File: src/rtl/multicycle_control_unit_if.sv
// ---------------------------------------------------------------------------
// multicycle_control_unit_if
//   Bundles every signal between the multi-cycle control unit and its
//   datapath: the instruction register, the memory port handshake, the
//   branch comparator, the mul/div unit and all control outputs.
//
//   master : the control unit (drives strobes and mux selects)
//   slave  : the datapath / memory / mul/div side
//
// Handshake semantics: memRead/memWrite are requests held high by the master
// until the slave answers with memReady in the same cycle; the transfer
// completes on the first clock edge where request and memReady are both
// high. mulDivStart is a single-cycle pulse; mulDivDone is a single-cycle
// pulse returned by the slave when the result is valid and is only
// observed while the master is waiting for it.
// ---------------------------------------------------------------------------
interface multicycle_control_unit_if;
    logic [31:0] instr;
    logic        memReady;
    logic        branchTaken;
    logic        mulDivDone;

    logic        pcWrite;
    logic        irWrite;
    logic        memRead;
    logic        memWrite;
    logic        regWrite;
    logic [1:0]  ALUSrcA;
    logic [1:0]  ALUSrcB;
    logic [3:0]  ALUCtrl;
    logic [4:0]  immCtrl;
    logic [1:0]  memtoReg;
    logic        mulDivStart;
    logic [2:0]  mulDivOp;
    logic        illegal;
    logic        busError;
    logic [2:0]  state;

    modport master (
        input  instr, memReady, branchTaken, mulDivDone,
        output pcWrite, irWrite, memRead, memWrite, regWrite,
               ALUSrcA, ALUSrcB, ALUCtrl, immCtrl, memtoReg,
               mulDivStart, mulDivOp, illegal, busError, state
    );

    modport slave (
        output instr, memReady, branchTaken, mulDivDone,
        input  pcWrite, irWrite, memRead, memWrite, regWrite,
               ALUSrcA, ALUSrcB, ALUCtrl, immCtrl, memtoReg,
               mulDivStart, mulDivOp, illegal, busError, state
    );
endinterface

File: src/rtl/multicycle_control_unit.sv
// ---------------------------------------------------------------------------
// multicycle_control_unit
//   FSM control unit for a multi-cycle RV32I core (optional M extension).
//   Sequences FETCH -> DECODE -> EXEC -> [MEM | MULDIV] -> WB, with a
//   timeout on memory waits and a sticky TRAP state left only by reset.
//
// Ports:
//   clk   - clock
//   rstn  - synchronous active-low reset; also forces all strobes low
//   bus   - master side of multicycle_control_unit_if (instr, memReady,
//           branchTaken, mulDivDone in; strobes, mux selects, sticky
//           illegal/busError and debug state out)
//
// Encodings:
//   ALUCtrl : 0 ADD, 1 SUB, 2 SLL, 3 SLT, 4 SLTU, 5 XOR, 6 SRL, 7 SRA,
//             8 OR, 9 AND, 10 ADD with bit 0 of the result cleared (JALR)
//   immCtrl : one-hot 00001 I, 00010 S, 00100 B, 01000 U, 10000 J
// ---------------------------------------------------------------------------
module multicycle_control_unit #(
    parameter bit EN_M_EXT     = 1'b1,
    parameter int MEM_WAIT_MAX = 15,
    parameter int CNT_W        = 8
) (
    input logic clk,
    input logic rstn,
    multicycle_control_unit_if.master bus
);
    typedef enum logic [2:0] {
        S_FETCH = 3'd0, S_DECODE = 3'd1, S_EXEC = 3'd2, S_MULDIV = 3'd3,
        S_MEM = 3'd4, S_WB = 3'd5, S_TRAP = 3'd6
    } state_t;

    localparam logic [6:0] OP_LUI = 7'b0110111, OP_AUIPC = 7'b0010111;
    localparam logic [6:0] OP_JAL = 7'b1101111, OP_JALR = 7'b1100111;
    localparam logic [6:0] OP_BR  = 7'b1100011, OP_LOAD = 7'b0000011;
    localparam logic [6:0] OP_ST  = 7'b0100011, OP_IMM  = 7'b0010011;
    localparam logic [6:0] OP_REG = 7'b0110011;

    localparam logic [3:0] ALU_ADD = 4'd0, ALU_SUB = 4'd1, ALU_SLL = 4'd2;
    localparam logic [3:0] ALU_SLT = 4'd3, ALU_SLTU = 4'd4, ALU_XOR = 4'd5;
    localparam logic [3:0] ALU_SRL = 4'd6, ALU_SRA = 4'd7, ALU_OR = 4'd8;
    localparam logic [3:0] ALU_AND = 4'd9, ALU_ADDJ = 4'd10;

    localparam logic [4:0] IMM_I = 5'b00001, IMM_S = 5'b00010, IMM_B = 5'b00100;
    localparam logic [4:0] IMM_U = 5'b01000, IMM_J = 5'b10000;

    // Counter value meaning "this is the last permitted low-ready cycle".
    localparam logic [CNT_W-1:0] WAIT_LAST = CNT_W'(MEM_WAIT_MAX - 1);

    state_t           state_q, state_d;
    logic [CNT_W-1:0] cnt_q, cnt_d;
    logic             illegal_q, illegal_d;
    logic             bus_err_q, bus_err_d;

    logic [6:0] opcode;
    logic [2:0] funct3;
    logic [6:0] funct7;
    logic [4:0] rd;
    logic       is_m;
    logic       legal;
    logic       unused_instr_bits;

    assign opcode            = bus.instr[6:0];
    assign rd                = bus.instr[11:7];
    assign funct3            = bus.instr[14:12];
    assign funct7            = bus.instr[31:25];
    assign unused_instr_bits = ^bus.instr[24:15];
    assign is_m              = EN_M_EXT && (opcode == OP_REG) && (funct7 == 7'b0000001);

    function automatic logic [3:0] alu_op(input logic [2:0] f3, input logic alt,
                                          input logic is_reg);
        case (f3)
            3'b000:  alu_op = (is_reg && alt) ? ALU_SUB : ALU_ADD;
            3'b001:  alu_op = ALU_SLL;
            3'b010:  alu_op = ALU_SLT;
            3'b011:  alu_op = ALU_SLTU;
            3'b100:  alu_op = ALU_XOR;
            3'b101:  alu_op = alt ? ALU_SRA : ALU_SRL;
            3'b110:  alu_op = ALU_OR;
            default: alu_op = ALU_AND;
        endcase
    endfunction

    // Legality check of opcode plus the funct3/funct7 combinations it allows.
    always_comb begin
        legal = 1'b0;
        case (opcode)
            OP_LUI, OP_AUIPC, OP_JAL: legal = 1'b1;
            OP_JALR: legal = (funct3 == 3'b000);
            OP_BR:   legal = (funct3 != 3'b010) && (funct3 != 3'b011);
            OP_LOAD: legal = funct3 inside {3'b000, 3'b001, 3'b010, 3'b100, 3'b101};
            OP_ST:   legal = funct3 inside {3'b000, 3'b001, 3'b010};
            OP_IMM: begin
                if (funct3 == 3'b001)      legal = (funct7 == 7'b0000000);
                else if (funct3 == 3'b101) legal = (funct7 == 7'b0000000) || (funct7 == 7'b0100000);
                else                       legal = 1'b1;
            end
            OP_REG: begin
                if (funct7 == 7'b0000000)      legal = 1'b1;
                else if (funct7 == 7'b0100000) legal = (funct3 == 3'b000) || (funct3 == 3'b101);
                else if (funct7 == 7'b0000001) legal = EN_M_EXT;
                else                           legal = 1'b0;
            end
            default: legal = 1'b0;
        endcase
    end

    // State register
    always_ff @(posedge clk) begin
        if (!rstn) begin
            state_q   <= S_FETCH;
            cnt_q     <= '0;
            illegal_q <= 1'b0;
            bus_err_q <= 1'b0;
        end else begin
            state_q   <= state_d;
            cnt_q     <= cnt_d;
            illegal_q <= illegal_d;
            bus_err_q <= bus_err_d;
        end
    end

    // Next-state logic. The wait counter defaults to 0 so it is already
    // clear on every entry to FETCH or MEM.
    always_comb begin
        state_d   = state_q;
        cnt_d     = '0;
        illegal_d = illegal_q;
        bus_err_d = bus_err_q;
        case (state_q)
            S_FETCH, S_MEM: begin
                if (bus.memReady) begin
                    if (state_q == S_FETCH)      state_d = S_DECODE;
                    else if (opcode == OP_LOAD)  state_d = S_WB;
                    else                         state_d = S_FETCH;
                end else if (cnt_q == WAIT_LAST) begin
                    state_d   = S_TRAP;
                    bus_err_d = 1'b1;
                end else begin
                    cnt_d = cnt_q + 1'b1;
                end
            end
            S_DECODE: begin
                if (!legal) begin
                    state_d   = S_TRAP;
                    illegal_d = 1'b1;
                end else begin
                    state_d = S_EXEC;
                end
            end
            S_EXEC: begin
                if (opcode == OP_LOAD || opcode == OP_ST) state_d = S_MEM;
                else if (opcode == OP_BR)                 state_d = S_FETCH;
                else if (is_m)                            state_d = S_MULDIV;
                else                                      state_d = S_WB;
            end
            S_MULDIV: if (bus.mulDivDone) state_d = S_WB;
            S_WB:     state_d = S_FETCH;
            S_TRAP:   state_d = S_TRAP;
            default:  state_d = S_FETCH;
        endcase
    end

    // Output logic
    logic       pc_write, ir_write, mem_read, mem_write, reg_write, md_start;
    logic [1:0] src_a, src_b, mem_to_reg;
    logic [3:0] alu_ctrl;
    logic [4:0] imm_ctrl;

    always_comb begin
        pc_write   = 1'b0;
        ir_write   = 1'b0;
        mem_read   = 1'b0;
        mem_write  = 1'b0;
        reg_write  = 1'b0;
        md_start   = 1'b0;
        src_a      = 2'd0;
        src_b      = 2'd1;
        alu_ctrl   = ALU_ADD;
        imm_ctrl   = IMM_I;
        mem_to_reg = 2'd0;
        case (state_q)
            S_FETCH: begin
                mem_read = 1'b1;
                src_a    = 2'd1;
                src_b    = 2'd2;
                ir_write = bus.memReady;
                pc_write = bus.memReady;
            end
            S_EXEC: begin
                case (opcode)
                    OP_LUI:   begin src_a = 2'd2; imm_ctrl = IMM_U; end
                    OP_AUIPC: begin src_a = 2'd1; imm_ctrl = IMM_U; end
                    OP_JAL:   begin src_a = 2'd1; imm_ctrl = IMM_J; pc_write = 1'b1; end
                    OP_JALR:  begin alu_ctrl = ALU_ADDJ; pc_write = 1'b1; end
                    OP_BR: begin
                        src_a    = 2'd1;
                        imm_ctrl = IMM_B;
                        pc_write = bus.branchTaken;
                    end
                    OP_ST:  imm_ctrl = IMM_S;
                    OP_IMM: alu_ctrl = alu_op(funct3, funct7[5], 1'b0);
                    OP_REG: begin
                        src_b    = 2'd0;
                        alu_ctrl = alu_op(funct3, funct7[5], 1'b1);
                        md_start = is_m;
                    end
                    default: ;
                endcase
            end
            S_MEM: begin
                // Keep driving the address computation while the request waits.
                imm_ctrl  = (opcode == OP_ST) ? IMM_S : IMM_I;
                mem_read  = (opcode == OP_LOAD);
                mem_write = (opcode == OP_ST);
            end
            S_WB: begin
                reg_write = (rd != 5'd0);
                if (opcode == OP_LOAD)                         mem_to_reg = 2'd1;
                else if (opcode == OP_JAL || opcode == OP_JALR) mem_to_reg = 2'd2;
                else if (is_m)                                  mem_to_reg = 2'd3;
                else                                            mem_to_reg = 2'd0;
            end
            default: ;
        endcase
    end

    assign bus.pcWrite     = pc_write  & rstn;
    assign bus.irWrite     = ir_write  & rstn;
    assign bus.memRead     = mem_read  & rstn;
    assign bus.memWrite    = mem_write & rstn;
    assign bus.regWrite    = reg_write & rstn;
    assign bus.mulDivStart = md_start  & rstn;
    assign bus.ALUSrcA     = src_a;
    assign bus.ALUSrcB     = src_b;
    assign bus.ALUCtrl     = alu_ctrl;
    assign bus.immCtrl     = imm_ctrl;
    assign bus.memtoReg    = mem_to_reg;
    assign bus.mulDivOp    = funct3;
    assign bus.illegal     = illegal_q;
    assign bus.busError    = bus_err_q;
    assign bus.state       = state_q;
endmodule
File: src/flat_wrapper.sv
// flat-port wrapper written by rule: the top's interface ports become plain ports
module multicycle_control_unit_flat 
#(
    parameter bit EN_M_EXT     = 1'b1,
    parameter int MEM_WAIT_MAX = 15,
    parameter int CNT_W        = 8
)
  (clk, rstn, bus_instr, bus_memReady, bus_branchTaken, bus_mulDivDone, bus_pcWrite, bus_irWrite, bus_memRead, bus_memWrite, bus_regWrite, bus_ALUSrcA, bus_ALUSrcB, bus_ALUCtrl, bus_immCtrl, bus_memtoReg, bus_mulDivStart, bus_mulDivOp, bus_illegal, bus_busError, bus_state);
  multicycle_control_unit_if bus_i ();
  input logic clk;
  input logic rstn;
  input wire logic [$bits(bus_i.instr)-1:0] bus_instr;
  input wire logic [$bits(bus_i.memReady)-1:0] bus_memReady;
  input wire logic [$bits(bus_i.branchTaken)-1:0] bus_branchTaken;
  input wire logic [$bits(bus_i.mulDivDone)-1:0] bus_mulDivDone;
  output wire logic [$bits(bus_i.pcWrite)-1:0] bus_pcWrite;
  output wire logic [$bits(bus_i.irWrite)-1:0] bus_irWrite;
  output wire logic [$bits(bus_i.memRead)-1:0] bus_memRead;
  output wire logic [$bits(bus_i.memWrite)-1:0] bus_memWrite;
  output wire logic [$bits(bus_i.regWrite)-1:0] bus_regWrite;
  output wire logic [$bits(bus_i.ALUSrcA)-1:0] bus_ALUSrcA;
  output wire logic [$bits(bus_i.ALUSrcB)-1:0] bus_ALUSrcB;
  output wire logic [$bits(bus_i.ALUCtrl)-1:0] bus_ALUCtrl;
  output wire logic [$bits(bus_i.immCtrl)-1:0] bus_immCtrl;
  output wire logic [$bits(bus_i.memtoReg)-1:0] bus_memtoReg;
  output wire logic [$bits(bus_i.mulDivStart)-1:0] bus_mulDivStart;
  output wire logic [$bits(bus_i.mulDivOp)-1:0] bus_mulDivOp;
  output wire logic [$bits(bus_i.illegal)-1:0] bus_illegal;
  output wire logic [$bits(bus_i.busError)-1:0] bus_busError;
  output wire logic [$bits(bus_i.state)-1:0] bus_state;
  assign bus_i.instr = bus_instr;
  assign bus_i.memReady = bus_memReady;
  assign bus_i.branchTaken = bus_branchTaken;
  assign bus_i.mulDivDone = bus_mulDivDone;
  assign bus_pcWrite = bus_i.pcWrite;
  assign bus_irWrite = bus_i.irWrite;
  assign bus_memRead = bus_i.memRead;
  assign bus_memWrite = bus_i.memWrite;
  assign bus_regWrite = bus_i.regWrite;
  assign bus_ALUSrcA = bus_i.ALUSrcA;
  assign bus_ALUSrcB = bus_i.ALUSrcB;
  assign bus_ALUCtrl = bus_i.ALUCtrl;
  assign bus_immCtrl = bus_i.immCtrl;
  assign bus_memtoReg = bus_i.memtoReg;
  assign bus_mulDivStart = bus_i.mulDivStart;
  assign bus_mulDivOp = bus_i.mulDivOp;
  assign bus_illegal = bus_i.illegal;
  assign bus_busError = bus_i.busError;
  assign bus_state = bus_i.state;
  multicycle_control_unit #(.EN_M_EXT(EN_M_EXT), .MEM_WAIT_MAX(MEM_WAIT_MAX), .CNT_W(CNT_W)) u_core (.clk(clk), .rstn(rstn), .bus(bus_i));
endmodule
File: config.mk
export PLATFORM = asap7
export DESIGN_NAME = multicycle_control_unit_flat
export DESIGN_NICKNAME = d
export VERILOG_FILES = /design/src/rtl/multicycle_control_unit_if.sv /design/src/rtl/multicycle_control_unit.sv /design/src/flat_wrapper.sv
export SDC_FILE = /design/constraint.sdc
export NUM_CORES = 1
export LEC_CHECK = 0
export BUFFER_PORTS_ARGS = -buffer_cell BUFx2_ASAP7_75t_R
export CORE_ASPECT_RATIO = 2
export CORE_MARGIN = 0.5
export CORE_UTILIZATION = 40
export CORNER = BC
export DETAILED_ROUTE_END_ITERATION = 10
export GPL_TIMING_DRIVEN = 0
export PLACE_DENSITY_LB_ADDON = 0.25
export SLEW_MARGIN = 20
export SYNTH_ARGS = -nofsm -noshare
export SYNTH_HDL_FRONTEND = slang
export SYNTH_SLANG_ARGS = --single-unit
File: constraint.sdc
# times in ps, capacitances in fF
create_clock -name clk -period 170 [get_ports clk]
set_input_delay 17 -clock clk [delete_from_list [all_inputs] [get_ports clk]]
set_output_delay 17 -clock clk [all_outputs]
set_load 2 [all_outputs]
==> summary.md <==
| Metric | Value |
|---|---|
| Status | finished, violations left |
| Violated checks | setup timing |
| RD Place Congestion | 0.494 |
| DRT M2 WL | 159 um |
| Pre-CTS setup slack | -16.9 ps |
| Pwr Density | 16700 nW/um2 |
| Final worst path period need | 201 ps |
| Share of layout cells above drive strength 1 | 0.578 |
| Vias per cell | 5.89 |
| Unrepaired setup endpoints after global routing | true |
| Gate Count Post-Synth | 173 |
| Die Span Y | 10.6 um |
| Clk_skew | 1.71 ps |
| Net count after synthesis | 210 |
| Hold_buf cts | 0 |
| Clock Latency Late Sink | 31 ps |
| Post-route antenna net violation count | 0 |
| Main combinational cell family by area after synthesis | simple AND/OR/NAND/NOR gates |
| Utilization after layout | 0.620 |
| DRT iter0 DRCs | 27 |
| Ys flop type | DFFHQNx1 |
| Number of global-route vias before repair | 1850 |
| Largest net degree at the start of global routing | 11 |
| #FFs+latches synth | 13 |
| Hold endpoint | u_core.bus.state[1] |
| Final worst-path setup slack | -31.0 ps |
| Area growth, synth to finish | 50.7% |
| CTS buffer count | 3 |
| Num rows | 35 |
| Hold path depth | 3 |
| Simple-gate share of the synthesized area | 0.456 |
| Initial Utilization | 0.412 |
| DR WL/cell | 1.38 um |
| Worst hold path class | primary input to register |
| Fin area | 27.5 um2 |
| Placed insts | 295 |
| First-pass GRT wire length | 753 um |
| Max VDD drop | 6560 uV |
| M4 Routed Length | 38 um |
| Port Buffers | 52 |
| FFs w/ async S/R, synth | 0 |
| Routed wl M3 | 228 um |
| Mean Syn Cell Area | 0.106 um2 |
| Top cells by area, synth | DFFHQNx1 21%, AND3x1 8.1%, AND2x2 7.2% |
| Slew Viols, Final | 0 |
| Clock transition at the registers of the reported paths | 18 ps |
| Arrival @ worst endpoint | 184 ps |
| Crit path required time | 153 ps |
| FMAX | 4980 MHz |
| Setup CP Type | register to output pin |
| Crit Reg-Reg Endpoint | u_core.cnt_q[7] |
| Leak | 0.0200 uW |
| Post-DP Area | 24.1 um2 |
| Adder-cell share of the synthesized area | 0 |
| Setup_tns | -324 ps |
| Die W | 5.78 um |
| GRT Resource Usage Total | 0.0918 |
| Via count | 1878 |
| CTS Root Buffer Type | BUFx2 |
| Pre-Repair DR Iteration Count | 2 |
| Layout Cells excl Fill | 319 |
| Warnings, synthesis | 1 |
| Slew Limit Headroom | 0.870 |
| Leading area contributor after synthesis | DFFHQNx1 |
| Flop-to-flop setup slack | -0.08 ps |
| Sequential area share after synthesis | 0.208 |
| Hold Violations, Final | 0 |
| Io pins | 66 |
| Post-Syn Area | 18.3 um2 |
| Reg2Reg Depth | 5 |
| Worst-Margin Slew | 41.7 ps |
| Final setup viols | 20 |
| DRT Wirelength | 439 um |
| XOR/XNOR Fraction of Synth Area | 0.0263 |
| Std-Cell Core Area | 44.4 um2 |
| Clock Path Buffers | 2 |
| DRC Markers | 0 |
| Crit end category | output pin |
| Post-synthesis compound-gate area fraction | 0.210 |
| Synth cell types | 28 |
| HP Start | bus_mulDivDone |
| Yosys top cell area share | 0.208 |
| CP Max Fanout | 3 |
| Clock tree from TritonCTS | done |
| Final Cycle Share | 1.18 |
| Origin of the critical flop-to-flop path | u_core.cnt_q[0] |
| Nets | 287 |
| Antenna cell count | 0 |
| Max layer used | M5 |
| Fill count | 278 |
| DIE AREA | 61.0 um2 |
| Post-DP HPWL | 327 um |
| CP Launch Type | register |
| CTS sink cnt | 13 |
| Max-cap viol count | 0 |
| Grt total ovfl | 0 |
| CTS HTree Levels | 1 |
==> worst max-delay path by stage <==
stage	cells after the start	slack, ps	start	end
2_1_floorplan	5	-11	u_core.cnt_q[0]	u_core.cnt_q[7]
3_3_place_gp	5	-15	u_core.cnt_q[0]	u_core.cnt_q[7]
3_5_place_dp	5	-17	u_core.cnt_q[0]	u_core.cnt_q[7]
4_1_cts	7	-33	u_core.bus.state[1]	bus_ALUSrcA[0]
5_1_grt	7	-38	u_core.bus.state[1]	bus_immCtrl[0]
6_report	7	-31	u_core.bus.state[1]	bus_ALUSrcA[0]
==> critical path, stage by stage (launching register included) <==
cell and delay [ps]:
DFFHQNx1 40, BUFx6f 16, BUFx6f 13, OR3x1 26
NOR2x1 12, OR2x2 17, OR2x2 14, BUFx3 13
==> metal layers <==
metal,global-route usage,vias to the layer above
M1,-,759
M2,0.186,977
M3,0.203,121
M4,0.0234,21
M5,0.0284,0
M6,0,0
M7,0,-
==> state kept, by name, indices dropped and copies added (netlist names) <==
name and count:
u_core.bus.illegal 1, u_core.bus.busError 1, u_core.bus.state 3, u_core.cnt_q 8
==> Yosys cell counts (3+ instances only) <==
cell,number
AND2x2,15
AND3x1,17
AND4x1,6
AO21x1,9
AO221x1,3
BUFx2,9
DFFHQNx1,13
INVx1,19
INVx2,3
NAND2x1,10
NOR2x1,10
OA211x2,7
OA21x2,8
OR2x2,8
OR3x1,11
OR4x1,4
OR4x2,3
OR5x1,3
XOR2x2,3
==> layout by cell type (no fill, tap or decap), drive strengths merged, types with 2 or more instances in the layout <==
| cell | instances |
|---|---|
| DFFHQN | 13 |
| AO22 | 2 |
| AO21 | 9 |
| AND4 | 6 |
| XOR2 | 3 |
| NAND2 | 10 |
| OA21 | 8 |
| OAI21 | 2 |
| OR4 | 7 |
| OR3 | 11 |
| BUF | 87 |
| OR2 | 8 |
| OA211 | 7 |
| OR5 | 3 |
| AO221 | 3 |
| AND3 | 17 |
| AND5 | 2 |
| NOR2 | 10 |
| INV | 22 |
| AND2 | 15 |
==> final cells by class <==
class | count | area (um2) | area share
Buffer | 10 | 0.962 | 0.0350
Clock buffer | 4 | 0.292 | 0.0106
Inverter | 22 | 1.04 | 0.0376
Multi-Input combinational cell | 127 | 13.2 | 0.479
Sequential cell | 13 | 3.82 | 0.139
Tap cell | 70 | 2.04 | 0.0742
Timing Repair Buffer | 73 | 6.20 | 0.225
==> report_power, final <==
group | switching [uW] | internal, uW | leakage (uW)
sequential | 4.19 | 128 | 0.00222
combinational | 117 | 140 | 0.0176
clock | 38.8 | 31.3 | 0.000174
==> stage by stage <==
step | hold slack [ps] | power, uW
CTS | 4.15 | 450
floorplan | 26.7 | 279
detailed placement | 40.0 | 331
global placement | 40.2 | 330
global route | 4.11 | 474
finish | 4.79 | 460
==> repair_timing <==
item	4_1_cts	5_1_grt
setup buffers	19	3
gates resized for setup	27	8
pin swaps	13	4
endpoints found under the setup margin	27	28
==> cells by family (layout without fill, tap and decap cells) <==
family | Yosys count | after routing
compound gates | 34 | 34
flops | 13 | 13
buf+inv | 33 | 109
simple gates | 90 | 90
xor+xnor | 3 | 3
Power figures use the tool's default switching activity.
